===== config.mk =====
export PLATFORM = ihp-sg13g2
export DESIGN_NAME = routing_unit_adaptive
export DESIGN_NICKNAME = d
export VERILOG_FILES = /design/src/rtl/routing_unit_adaptive_pkg.sv /design/src/rtl/route_xy_calc.sv /design/src/rtl/routing_unit_adaptive.sv
export SDC_FILE = /design/constraint.sdc
export NUM_CORES = 1
export LEC_CHECK = 0
export ABC_CLOCK_PERIOD_IN_PS = 3200
export BUFFER_PORTS_ARGS = -buffer_cell sg13g2_buf_2
export CAP_MARGIN = 15
export CORE_MARGIN = 20
export CORE_UTILIZATION = 23
export DETAILED_ROUTE_END_ITERATION = 16
export PLACE_DENSITY = 0.51
export SLEW_MARGIN = 5
export SYNTH_ARGS = -nofsm -noshare
export SYNTH_HDL_FRONTEND = slang
export SYNTH_SLANG_ARGS = --single-unit

===== constraint.sdc =====
create_clock -name i_clk -period 3.2 [get_ports i_clk]
set_input_delay 0.8 -clock i_clk [delete_from_list [all_inputs] [get_ports i_clk]]
set_output_delay 0.8 -clock i_clk [all_outputs]
set_load 0.05 [all_outputs]

===== src/rtl/routing_unit_adaptive_pkg.sv =====
// Shared router constants: port indices, flit width, region codes,
// routing-mode encodings and the routing FSM state type.
package routing_unit_adaptive_pkg;

    localparam int NPORT         = 5;
    localparam int TAM_FLIT      = 16;
    localparam int ROUTERCONTROL = 2;

    localparam int EAST  = 0;
    localparam int WEST  = 1;
    localparam int NORTH = 2;
    localparam int SOUTH = 3;
    localparam int LOCAL = 4;

    localparam logic [ROUTERCONTROL-1:0] INVALID_REGION = 2'b00;
    localparam logic [ROUTERCONTROL-1:0] VALID_REGION   = 2'b01;

    localparam int MODE_XY = 0;
    localparam int MODE_YX = 1;
    localparam int MODE_WF = 2;

    typedef enum logic [1:0] {
        S_IDLE,
        S_CALC,
        S_WAIT,
        S_DONE
    } state_t;

    function automatic logic [NPORT-1:0] port_oh(input int idx);
        return NPORT'(1) << idx;
    endfunction

endpackage


===== src/rtl/route_xy_calc.sv =====
// Combinational dimension-order route: XY or YX (YFIRST=1).
// Ports: dest (header flit, X upper / Y lower), port (one-hot output port).
module route_xy_calc
    import routing_unit_adaptive_pkg::*;
#(
    parameter logic [31:0] ADDRESS    = 32'h0000,
    parameter int          FLIT_WIDTH = TAM_FLIT,
    parameter bit          YFIRST     = 1'b0
) (
    input  logic [FLIT_WIDTH-1:0] dest,
    output logic [NPORT-1:0]      port
);

    localparam int HALF = FLIT_WIDTH / 2;
    localparam logic [HALF-1:0] LX = ADDRESS[FLIT_WIDTH-1:HALF];
    localparam logic [HALF-1:0] LY = ADDRESS[HALF-1:0];

    logic [HALF-1:0] dx;
    logic [HALF-1:0] dy;

    assign dx = dest[FLIT_WIDTH-1:HALF];
    assign dy = dest[HALF-1:0];

    always_comb begin
        port = port_oh(LOCAL);
        if (YFIRST) begin
            if (dy < LY)      port = port_oh(SOUTH);
            else if (dy > LY) port = port_oh(NORTH);
            else if (dx > LX) port = port_oh(EAST);
            else if (dx < LX) port = port_oh(WEST);
        end else begin
            if (dx > LX)      port = port_oh(EAST);
            else if (dx < LX) port = port_oh(WEST);
            else if (dy < LY) port = port_oh(SOUTH);
            else if (dy > LY) port = port_oh(NORTH);
        end
    end

endmodule


===== src/rtl/routing_unit_adaptive.sv =====
// Router output-port selection: XY, YX or west-first adaptive with timeout.
// Ports: i_clk, i_rst (sync, active high), i_req/i_dest request,
// i_portBusy per-port busy; o_ack, o_outputPort (one-hot), o_find region.
module routing_unit_adaptive
    import routing_unit_adaptive_pkg::*;
#(
    parameter logic [31:0] ADDRESS    = 32'h0000,
    parameter int          FLIT_WIDTH = TAM_FLIT,
    parameter int          MODE       = MODE_XY,
    parameter int          TIMEOUT    = 8
) (
    input  logic                     i_clk,
    input  logic                     i_rst,
    input  logic                     i_req,
    input  logic [FLIT_WIDTH-1:0]    i_dest,
    input  logic [NPORT-1:0]         i_portBusy,
    output logic                     o_ack,
    output logic [NPORT-1:0]         o_outputPort,
    output logic [ROUTERCONTROL-1:0] o_find
);

    localparam int HALF = FLIT_WIDTH / 2;
    localparam int CW   = $clog2(TIMEOUT + 1);
    localparam logic [HALF-1:0] LX = ADDRESS[FLIT_WIDTH-1:HALF];
    localparam logic [HALF-1:0] LY = ADDRESS[HALF-1:0];

    state_t                state;
    state_t                state_nx;
    logic [FLIT_WIDTH-1:0] dest_q;
    logic [CW-1:0]         wcnt;
    logic [CW-1:0]         wcnt_nx;
    logic [CW-1:0]         wnext;
    logic [NPORT-1:0]      sel_q;
    logic [NPORT-1:0]      sel_nx;
    logic [NPORT-1:0]      dor_port;
    logic [NPORT-1:0]      xy_port;
    logic [NPORT-1:0]      adapt;
    logic                  adapt_ok;
    logic                  hold;
    logic [HALF-1:0]       dx;
    logic [HALF-1:0]       dy;
    logic                  unused_busy;

    assign dx = dest_q[FLIT_WIDTH-1:HALF];
    assign dy = dest_q[HALF-1:0];
    assign unused_busy = ^{i_portBusy[WEST], i_portBusy[LOCAL]};

    route_xy_calc #(
        .ADDRESS   (ADDRESS),
        .FLIT_WIDTH(FLIT_WIDTH),
        .YFIRST    (MODE == MODE_YX)
    ) u_dor (
        .dest(dest_q),
        .port(dor_port)
    );

    // XY fallback once the adaptive wait expires
    route_xy_calc #(
        .ADDRESS   (ADDRESS),
        .FLIT_WIDTH(FLIT_WIDTH),
        .YFIRST    (1'b0)
    ) u_fallback (
        .dest(dest_q),
        .port(xy_port)
    );

    // West-first: westward and local are fixed, others pick a free port
    always_comb begin
        adapt    = '0;
        adapt_ok = 1'b1;
        if (dx < LX)
            adapt = port_oh(WEST);
        else if (dx == LX && dy == LY)
            adapt = port_oh(LOCAL);
        else if (dx > LX && !i_portBusy[EAST])
            adapt = port_oh(EAST);
        else if (dy > LY && !i_portBusy[NORTH])
            adapt = port_oh(NORTH);
        else if (dy < LY && !i_portBusy[SOUTH])
            adapt = port_oh(SOUTH);
        else
            adapt_ok = 1'b0;
    end

    always_comb begin
        state_nx = state;
        wcnt_nx  = wcnt;
        sel_nx   = sel_q;
        wnext    = wcnt + 1'b1;
        unique case (state)
            S_IDLE: begin
                wcnt_nx = '0;
                sel_nx  = '0;
                if (i_req) state_nx = S_CALC;
            end
            S_CALC: begin
                if (!i_req) begin
                    state_nx = S_IDLE;
                    wcnt_nx  = '0;
                end else if (MODE != MODE_WF) begin
                    sel_nx   = dor_port;
                    state_nx = S_DONE;
                end else if (adapt_ok) begin
                    sel_nx   = adapt;
                    state_nx = S_DONE;
                end else begin
                    state_nx = S_WAIT;
                end
            end
            S_WAIT: begin
                if (!i_req) begin
                    state_nx = S_IDLE;
                    wcnt_nx  = '0;
                end else if (adapt_ok) begin
                    sel_nx   = adapt;
                    state_nx = S_DONE;
                end else if (wnext == CW'(TIMEOUT)) begin
                    wcnt_nx  = wnext;
                    sel_nx   = xy_port;
                    state_nx = S_DONE;
                end else begin
                    wcnt_nx  = wnext;
                end
            end
            S_DONE: begin
                if (!i_req) begin
                    state_nx = S_IDLE;
                    wcnt_nx  = '0;
                end
            end
            default: state_nx = S_IDLE;
        endcase
    end

    // Outputs present the held route only while the request is kept up
    assign hold = (state == S_DONE) && i_req;

    always_ff @(posedge i_clk) begin
        if (i_rst) begin
            state        <= S_IDLE;
            dest_q       <= '0;
            wcnt         <= '0;
            sel_q        <= '0;
            o_ack        <= 1'b0;
            o_outputPort <= '0;
            o_find       <= INVALID_REGION;
        end else begin
            state        <= state_nx;
            wcnt         <= wcnt_nx;
            sel_q        <= sel_nx;
            if (state == S_IDLE && i_req) dest_q <= i_dest;
            o_ack        <= hold;
            o_outputPort <= hold ? sel_q : '0;
            o_find       <= hold ? VALID_REGION : INVALID_REGION;
        end
    end

endmodule


==> reports/qor.yml, run 1 <==
cts:
  cts.path.max_buffers: 2
  hold_buffers: 0
  htree_levels: 3
  cts_made_buffers: 9
  cts_sinks: 29
  clock_latency_ns: 0.22
  root_buffer: "buf_4"
  cts_tree: "built"
  clk_pin_slew_ns: 0.04
  post-cts-setup-buffers: 0
  post_cts_resized: 0
routing:
  routed_wl_um: 4550
  drt_iter0_drc: 34
  routed_via_density: 4.97
  post-route-drc-count: 0
  dr_total_vias: 1114
  wl_per_cell_um: 20.3
  antenna_left: 0
  dr.pass1.iters: 4
timing:
  finalCritPeriodShare_pct: 45.5
  worst_pin_slew_ns: 0.261
  slew_violations: 0
  rsz0062_at_grt: "false"
  post-route-min-period_ns: 1.46
  fanout_violations: 0
  setup_viol: 0
  finalHoldViolCount: 0
  fmaxAchievable_ghz: 0.687
  setup_tns_ns: 0
  slew_headroom_pct: 89.6
  finClkSkew_ns: 0.00378
floorplan:
  die_y_um: 147
  well_tap_count: 0
  num_rows: 27
  initial_core_util_pct: 24.3
  die_x_um: 147
  design.die.area_um2: 21600
  fp.coreArea_um2: 10900
  io-pin-count: 32
worst_setup_path:
  worstPathMaxFanout: 6
  regToRegStartpoint: "state[1]"
  path_class: "input port to flip-flop"
  critPathCaptureType: "flip-flop"
  start_kind: "input port"
  cp_cell_sequence: "buf_2 -> buf_1 -> nor2_1 -> and3_1 -> and2_1"
  reg2reg_to: "sel_q[2]"
  cp_slowest_stage_delay_ns: 0.24
  cp_top_family: "simple AND/OR/NAND/NOR gates"
  critPathBufInv: 2
  required_ns: 3.30
  arrival_ns: 1.56
  reg2reg_slack_ns: 2.01
  critical_path.slowest_cell: "nor2_1"
  worst-r2r-cell-count: 6
  crit_start: "i_rst"
hold_path:
  hold_end: "o_outputPort[2]"
  hold_start: "sel_q[2]"
  hold_class: "flip-flop to flip-flop"
  min_path_cells: 1
synth:
  ys_types: 29
  yosysWarnings: 1
  avgSynthCellArea_um2: 16.8
  netlist_instances: 157
  synth_seq_area_share_pct: 53.9
  synth_most_common_cell: "nand2_1"
  synth_top_area_share_pct: 53.9
  synthesis.area_um2: 2640
  synth_top_cell_by_area: "dfrbpq_1"
  synthFlopType: "dfrbpq_1"
  synth.top_cells.by_count: "nand2_1 (36), dfrbpq_1 (29), a21oi_1 (20)"
  synthTopCellsByArea: "dfrbpq_1 (54%), nand2_1 (9.9%), a21oi_1 (6.9%)"
  synth-seq-cells: 29
global_routing:
  global_route.usage.metal2_pct: 7.25
  grt_pass1_wl_um: 7440
  grt_antenna_before_repair: 0
  overflow: 0
  busiest_layer: "Metal2"
  grt_max_degree: 9
  grt_pass1_vias: 1265
  grt_use_metal4_pct: 0
  metal3_usage_pct: 5.92
  track_usage_pct: 3.26
layout:
  finalNonFillerCells: 224
  multi_input_area_um2: 1100
  area_growth_pct: 22.4
  fill_cells: 764
  nets: 247
  regArea_um2: 1420
  drive_above_1_share_pct: 20.5
  antenna_cells: 0
power_and_ir_drop:
  clockPowerShare_pct: 25.1
  power_density_nw_per_um2: 240
  comb_power_share_pct: 8.8
  p_seq_share_pct: 66.2
  ir_drop_mv: 1.64
  internal_power_w: 0.000640
  leakagePower_nw: 482
  power_switching_w: 0.000134
  switching_share_pct: 17.3
placement:
  dp_hpwl_um: 3570
  dp_cells: 212
  gp_congestion: 0.495
  portBuffers: 25
flow_run:
  drv_cap: 0
status:
  status: "finished, final reports clean"
power groups by stage:
stage	clock [W]	combinational [W]	sequential (W)
after floorplan	0	0.0000478	0.000517
after global placement	0	0.0000675	0.000518
after detailed placement	0	0.0000682	0.000518
after CTS	0.000204	0.0000683	0.000512
after global routing	0.000222	0.0000767	0.000513
final	0.000194	0.0000679	0.000512
flip-flops by register name, summed over array words and instances, names as in the netlist:
name and flops:
state 2, o_ack 1, wcnt 4, dest_q 16
sel_q 3, o_outputPort 3
cell type report:
cell class / instances / area share, %
Clock buffer: 9 / 4.05
Clock inverter: 3 / 0.506
Inverter: 6 / 1.01
Multi-Input combinational cell: 111 / 34.2
Sequential cell: 29 / 44.0
Tie cell: 32 / 7.20
Timing Repair Buffer: 34 / 9.05
placed cells by master, fill, tap and decap left out, drive strengths merged:
cell    Yosys  final
nor2        8      8
nand3b      3      3
nand3       3      3
tielo       1      3
or3         1      1
nor4        9      9
dfrbpq     29     29
nor2b       5      5
nand4       1      1
nor3        2      2
and4        1      1
and3        1      1
buf         9     43
mux2        4      4
nand2      36     36
a21oi      22     22
inv         6      9
o21ai       4      4
tiehi       1     29
or2         1      1
nand2b      3      3
a21o        1      1
and2        6      6
per-stage QoR:
step / hold slack [ns] / power [W] / util (%) / setup WS [ns] / instance area, µm²
floorplan: 0.252 / 0.000565 / - / 1.79 / 2860
global route: 0.287 / 0.000811 / 29.7 / 1.68 / 3230
global placement: 0.267 / 0.000585 / 28.3 / 1.53 / 3080
CTS: 0.278 / 0.000784 / 29.7 / 1.75 / 3230
detailed placement: 0.266 / 0.000586 / 28.3 / 1.52 / 3080
finish: 0.273 / 0.000774 / 29.7 / 1.74 / 3230
worst max path at each step:
| stage | cells after the start | endpoint |
|---|---|---|
| global placement | 5 | o_outputPort[2] |
| global route | 6 | dest_q[4] |
| floorplan | 4 | wcnt[3] |
| finish | 5 | o_outputPort[4] |
| CTS | 5 | o_outputPort[4] |
| detailed placement | 6 | dest_q[11] |
cell families after synthesis:
logic type / count (synthesis) / share of synthesized area, %
other cells: 2 / 0.550
compound gates: 27 / 9.83
flops: 29 / 53.9
simple gates: 80 / 29.2
mux: 4 / 2.75
buf+inv: 15 / 3.78
layer usage:
metal	vias up	part of all wire [%]	wire, µm
Metal4	0	1.0	47
Metal5	-	0	0
Metal2	459	51	2300
Metal1	649	-	-
Metal3	6	48	2200
Note: power is estimated with default switching activity, not from simulation.
==> run 2, diff against run 1 <==
--- a/config.mk
+++ b/config.mk
@@ -5,13 +5,13 @@
 export SDC_FILE = /design/constraint.sdc
 export NUM_CORES = 1
 export LEC_CHECK = 0
-export ABC_CLOCK_PERIOD_IN_PS = 3200
+export ABC_CLOCK_PERIOD_IN_PS = 1200
 export BUFFER_PORTS_ARGS = -buffer_cell sg13g2_buf_2
 export CAP_MARGIN = 15
 export CORE_MARGIN = 20
 export CORE_UTILIZATION = 23
 export DETAILED_ROUTE_END_ITERATION = 16
-export PLACE_DENSITY = 0.51
+export PLACE_DENSITY = 0.52
 export SLEW_MARGIN = 5
 export SYNTH_ARGS = -nofsm -noshare
 export SYNTH_HDL_FRONTEND = slang
==> constraint.sdc (replaced) <==
create_clock -name i_clk -period 1.2 [get_ports i_clk]
set_input_delay 0.3 -clock i_clk [delete_from_list [all_inputs] [get_ports i_clk]]
set_output_delay 0.3 -clock i_clk [all_outputs]
set_load 0.05 [all_outputs]
==> run 2 against run 1 <==
Net effect:
- hold slack got worse by 0.023 ns
- non-clock buffer count rose by 4
- final area rose by 1.5%
- register-to-register slack got worse by 2.0 ns
- cell count rose by 1.8%
- setup slack got worse by 1.7 ns
- highest routed layer unchanged
- first-iteration DRC count fell by 29%
- sequential power rose to 2.7 times the previous value
- critical path type is now flip-flop to flip-flop
- clock power rose to 2.6 times the previous value
==> reports/qor.yml, run 2 (synthesized netlist as in run 1, its figures left out) <==
layout:
  postLayoutCellArea_um2: 3280
  drive_above_1_share_pct: 22.8
  regMostFlops: "dest_q"
  fill_cells: 751
  final_common_cell: "nand2_1"
  nets: 251
  fin_util_pct: 30.1
  area_growth_pct: 24.2
  finalNonFillerCells: 228
  largest_reg_flops: 16
  antenna_cells: 0
  reg_top3: "dest_q x16, wcnt x4"
  layout_common_cells: "nand2_1 (36), tiehi (29), buf_2 (28)"
cts:
  cts_sinks: 29
  hold_buffers: 0
  cts_tree: "built"
  clock_latency_ns: 0.22
  cts.path.max_buffers: 2
  clk_pin_slew_ns: 0.04
  root_buffer: "buf_4"
  cts_made_buffers: 9
  htree_levels: 3
power_and_ir_drop:
  leakagePower_nw: 481
  power_density_nw_per_um2: 630
  ir_drop_mv: 2.80
routing:
  post-route-drc-count: 0
  dr_total_vias: 1144
  drt_iter0_drc: 24
  dr.pass1.iters: 4
  wl_per_cell_um: 20.0
  routed_via_density: 5.02
  routed_wl_um: 4560
  antenna_left: 0
timing:
  post-route-min-period_ns: 1.16
  slew_headroom_pct: 91.8
  slew_violations: 0
  worst_pin_slew_ns: 0.205
  setup_ws_ns: 0.0351
  hold_slack_ns: 0.250
  finalHoldViolCount: 0
  finalCritPeriodShare_pct: 97.1
  finClkSkew_ns: 0.00341
  fmaxAchievable_ghz: 0.858
  setup_viol: 0
  rsz0062_at_grt: "true"
  fanout_violations: 0
worst_setup_path:
  cp_cell_sequence: "nor4_2 -> a21oi_2 -> nor4_2 -> mux2_1 -> o21ai_1"
  critical_path.slowest_cell: "nor4_2"
  critPathCaptureType: "flip-flop"
  path_class: "flip-flop to flip-flop"
  start_kind: "flip-flop"
  cp_slowest_stage_delay_ns: 0.22
  worst-r2r-cell-count: 5
  crit_top_cell: "nor4_2"
  arrival_ns: 1.26
  required_ns: 1.29
  worstPathMaxFanout: 3
floorplan:
  die_x_um: 147
  die_y_um: 147
  io-pin-count: 32
  fp.coreArea_um2: 10900
  initial_core_util_pct: 24.3
  design.die.area_um2: 21600
  num_rows: 27
  well_tap_count: 0
global_routing:
  grt_antenna_before_repair: 0
  track_usage_pct: 3.16
  grt_pass1_vias: 1237
  grt_pass1_wl_um: 7290
  overflow: 0
  grt_max_degree: 9
placement:
  dp_hpwl_um: 3600
  dp_worst_setup_slack_ns: 0.0157
  portBuffers: 25
  placedInstanceArea_um2: 3110
  dp_cells: 215
  gp_congestion: 0.494
flow_run:
  drv_cap: 0
hold_path:
  min_path_cells: 3
  hold_class: "input port to flip-flop"
status:
  status: "finished, final reports clean"
run 2: cell types whose count changed in the layout (fill, tap and decap cells not counted):
cell,previous run,this run
buf_2,25,28
dfrbpq_1,29,27
dfrbpq_2,0,2
buf_1,9,10
nor4_1,3,2
nor4_2,6,7
run 2: final cells by class:
type,count,area (µm²),area share [%]
Clock buffer,9,131,3.99
Clock inverter,3,16.3,0.498
Inverter,6,32.7,0.997
Multi-Input combinational cell,111,1110,34.0
Sequential cell,29,1420,43.5
Tie cell,32,232,7.09
Timing Repair Buffer,38,327,9.97
run 2: worst paths after layout:
path | start | endpoint | slack, ns
setup / recovery | dest_q[12] | wcnt[3] | 0.04
hold / removal | i_dest[4] | dest_q[4] | 0.25
setup reg to reg | dest_q[12] | wcnt[3] | 0.04
hold reg to reg | sel_q[2] | o_outputPort[2] | 0.28
run 2: stage by stage:
| step | power, W | setup TNS (ns) |
|---|---|---|
| 2_1_floorplan | 0.00151 | 0 |
| 3_3_place_gp | 0.00156 | 0 |
| 3_5_place_dp | 0.00157 | 0 |
| 4_1_cts | 0.00209 | 0 |
| 5_1_grt | 0.00216 | -0.0444 |
| 6_report | 0.00207 | 0 |
run 2: repair_timing:
item / 4_1_cts / 5_1_grt
setup buffers: 0 / 1
resized for setup: 0 / 3
setup endpoints to repair: 0 / 4
run 2: worst max-delay path: cells and delay by family (launching register included):
kind             cells  cell delay, ns
flip-flops           1            0.19
multiplexers         1            0.21
AO/OA/AOI/OAI        2            0.22
AND/OR/NAND/NOR      2            0.43
run 2: report_power, final:
group	internal [W]	switching, W
registers	0.00135	0.0000157
clock network	0.000281	0.000230
logic	0.0000762	0.000108
run 2: metal layers:
layer   part of all wire, %  up-vias  routed length (µm)  track usage (%)
Metal1                    -      660                   -                -
Metal2                   53      471                2430             7.45
Metal3                   46       13                2080             5.42
Metal4                  1.1        0                  50                0
Metal5                    0        -                   0                0
==> run 3, diff against run 2 <==
--- a/config.mk
+++ b/config.mk
@@ -8,8 +8,8 @@
 export ABC_CLOCK_PERIOD_IN_PS = 1200
 export BUFFER_PORTS_ARGS = -buffer_cell sg13g2_buf_2
 export CAP_MARGIN = 15
-export CORE_MARGIN = 20
 export CORE_UTILIZATION = 23
+export CTS_BUF_LIST = sg13g2_buf_4
 export DETAILED_ROUTE_END_ITERATION = 16
 export PLACE_DENSITY = 0.52
 export SLEW_MARGIN = 5
==> run 3 against run 2 <==
Net effect:
- total power up 1.4%
- count of clock-buffer cells in the layout unchanged
- die area down 6.7%
- clock power up 3%
- critical endpoint is now wcnt[1]
- clock skew up 0.0033 ns
- global-route usage up 0.36 points
- final area up 1.7%
- cell count up 3.5%
- combinational power up 8%
- setup slack worse by 0.013 ns
==> reports/qor.yml, run 3 (synthesized netlist as in run 1, its figures left out) <==
status:
  status: "finished, final reports clean"
global_routing:
  grt_pass1_vias: 1304
  overflow: 0
  grt_max_degree: 9
  track_usage_pct: 3.51
  grt_pass1_wl_um: 7540
  grt_antenna_before_repair: 0
timing:
  setup_ws_ns: 0.0219
  finalCritPeriodShare_pct: 98.2
  slew_headroom_pct: 91.4
  worst_pin_slew_ns: 0.214
  hold_slack_ns: 0.248
  finalHoldViolCount: 0
  setup_viol: 0
  rsz0062_at_grt: "true"
  setup_tns_ns: 0
  fmaxAchievable_ghz: 0.849
  post-route-min-period_ns: 1.18
  slew_violations: 0
  finClkSkew_ns: 0.00673
  fanout_violations: 0
layout:
  antenna_cells: 0
  final_common_cell: "nand2_1"
  reg_top3: "dest_q x16, wcnt x4"
  drive_above_1_share_pct: 21.6
  postLayoutCellArea_um2: 3330
  regMostFlops: "dest_q"
  nets: 259
  layout_common_cells: "nand2_1 (36), tiehi (29), dfrbpq_1 (27), buf_2 (27), a21oi_1 (20)"
  area_growth_pct: 26.3
  largest_reg_flops: 16
worst_setup_path:
  critPathCaptureType: "flip-flop"
  start_kind: "flip-flop"
  arrival_ns: 1.28
  required_ns: 1.30
  path_class: "flip-flop to flip-flop"
  worstPathMaxFanout: 3
  cp_top_family: "simple AND/OR/NAND/NOR gates"
  critPathBufInv: 1
  critical_path.slowest_cell: "nor4_2"
  cp_slowest_stage_delay_ns: 0.21
  cp_cell_sequence: "nor4_2 -> a21oi_2 -> buf_1 -> nor3_2 -> mux2_1 -> a21oi_1"
routing:
  routed_via_density: 4.88
  dr_wl_metal3_um: 2080
  routed_wl_um: 4790
  antenna_left: 0
  dr.pass1.iters: 4
  dr_total_vias: 1151
  routedLengthmetal2_um: 2660
  drt_iter0_drc: 50
  dr_wl_metal4_um: 45
  top_layer: "Metal4"
  post-route-drc-count: 0
  wl_per_cell_um: 20.3
floorplan:
  design.die.area_um2: 20200
  num_rows: 27
  fp.coreArea_um2: 10900
  die_y_um: 142
  initial_core_util_pct: 24.3
  die_x_um: 142
  well_tap_count: 0
  io-pin-count: 32
placement:
  gp_congestion: 0.481
  placedInstanceArea_um2: 3130
  portBuffers: 25
  dp_worst_setup_slack_ns: 0.0391
  dp_hpwl_um: 3630
cts:
  cts.path.max_buffers: 2
  cts_tree: "built"
  clk_pin_slew_ns: 0.04
  hold_buffers: 0
  cts_sinks: 29
  clock_latency_ns: 0.22
  root_buffer: "buf_4"
  cts_made_buffers: 9
  htree_levels: 3
power_and_ir_drop:
  ir_drop_mv: 4.49
  power_density_nw_per_um2: 629
  leakagePower_nw: 477
flow_run:
  drv_cap: 0
hold_path:
  hold_class: "input port to flip-flop"
-- run 3: cell count changes in the layout (fill, tap and decap cells not counted) --
cell / before / now
buf_1: 10 / 19
buf_2: 28 / 27
-- run 3: per-layer routing --
layer / track usage (%) / vias up
Metal1: - / 678
Metal2: 8.03 / 463
Metal3: 6.21 / 10
Metal4: 0 / 0
Metal5: 0 / -
-- run 3: final cells by class --
type / instances / area (µm²)
fillers: 761 / 7540
flip-flops and latches: 29 / 1420
multi-input cells: 111 / 1110
repair buffers: 46 / 383
tie cells: 32 / 232
clock buffers: 9 / 131
inverters: 6 / 32.7
clock inverters: 3 / 16.3
-- run 3: stage by stage --
stage / util (%) / power, W / instances
floorplan: - / 0.00151 / 187
detailed placement: 28.7 / 0.00157 / 218
global route: 30.6 / 0.00219 / 236
global placement: 28.7 / 0.00157 / 218
finish: 30.6 / 0.00210 / 236
CTS: 30.1 / 0.00211 / 230
-- run 3: power by group --
group	internal, W	switching [W]	total, W
sequential	0.00135	0.0000157	0.00137
combinational	0.0000837	0.000115	0.000198
clock	0.000281	0.000246	0.000527
total	0.00172	0.000376	0.00210
-- run 3: timing repair --
item / in CTS / in global routing
endpoints found under the setup margin: 0 / 5
gates resized for setup: 0 / 4
setup buffers: 0 / 6
-- run 3: final timing paths --
check | start | to | slack, ns | cells after the start
setup / recovery | dest_q[5] | wcnt[1] | 0.02 | 6
setup reg to reg | dest_q[5] | wcnt[1] | 0.02 | 6
hold reg to reg | sel_q[0] | o_outputPort[0] | 0.27 | 1
hold / removal | i_dest[10] | dest_q[10] | 0.25 | 3
-- run 3: worst register-to-register path, stage delays in order, from the launching register on --
cell and delay (ns):
dfrbpq_1 0.18, nor4_2 0.21, a21oi_2 0.13, buf_1 0.10, nor3_2 0.18, mux2_1 0.20, a21oi_1 0.06
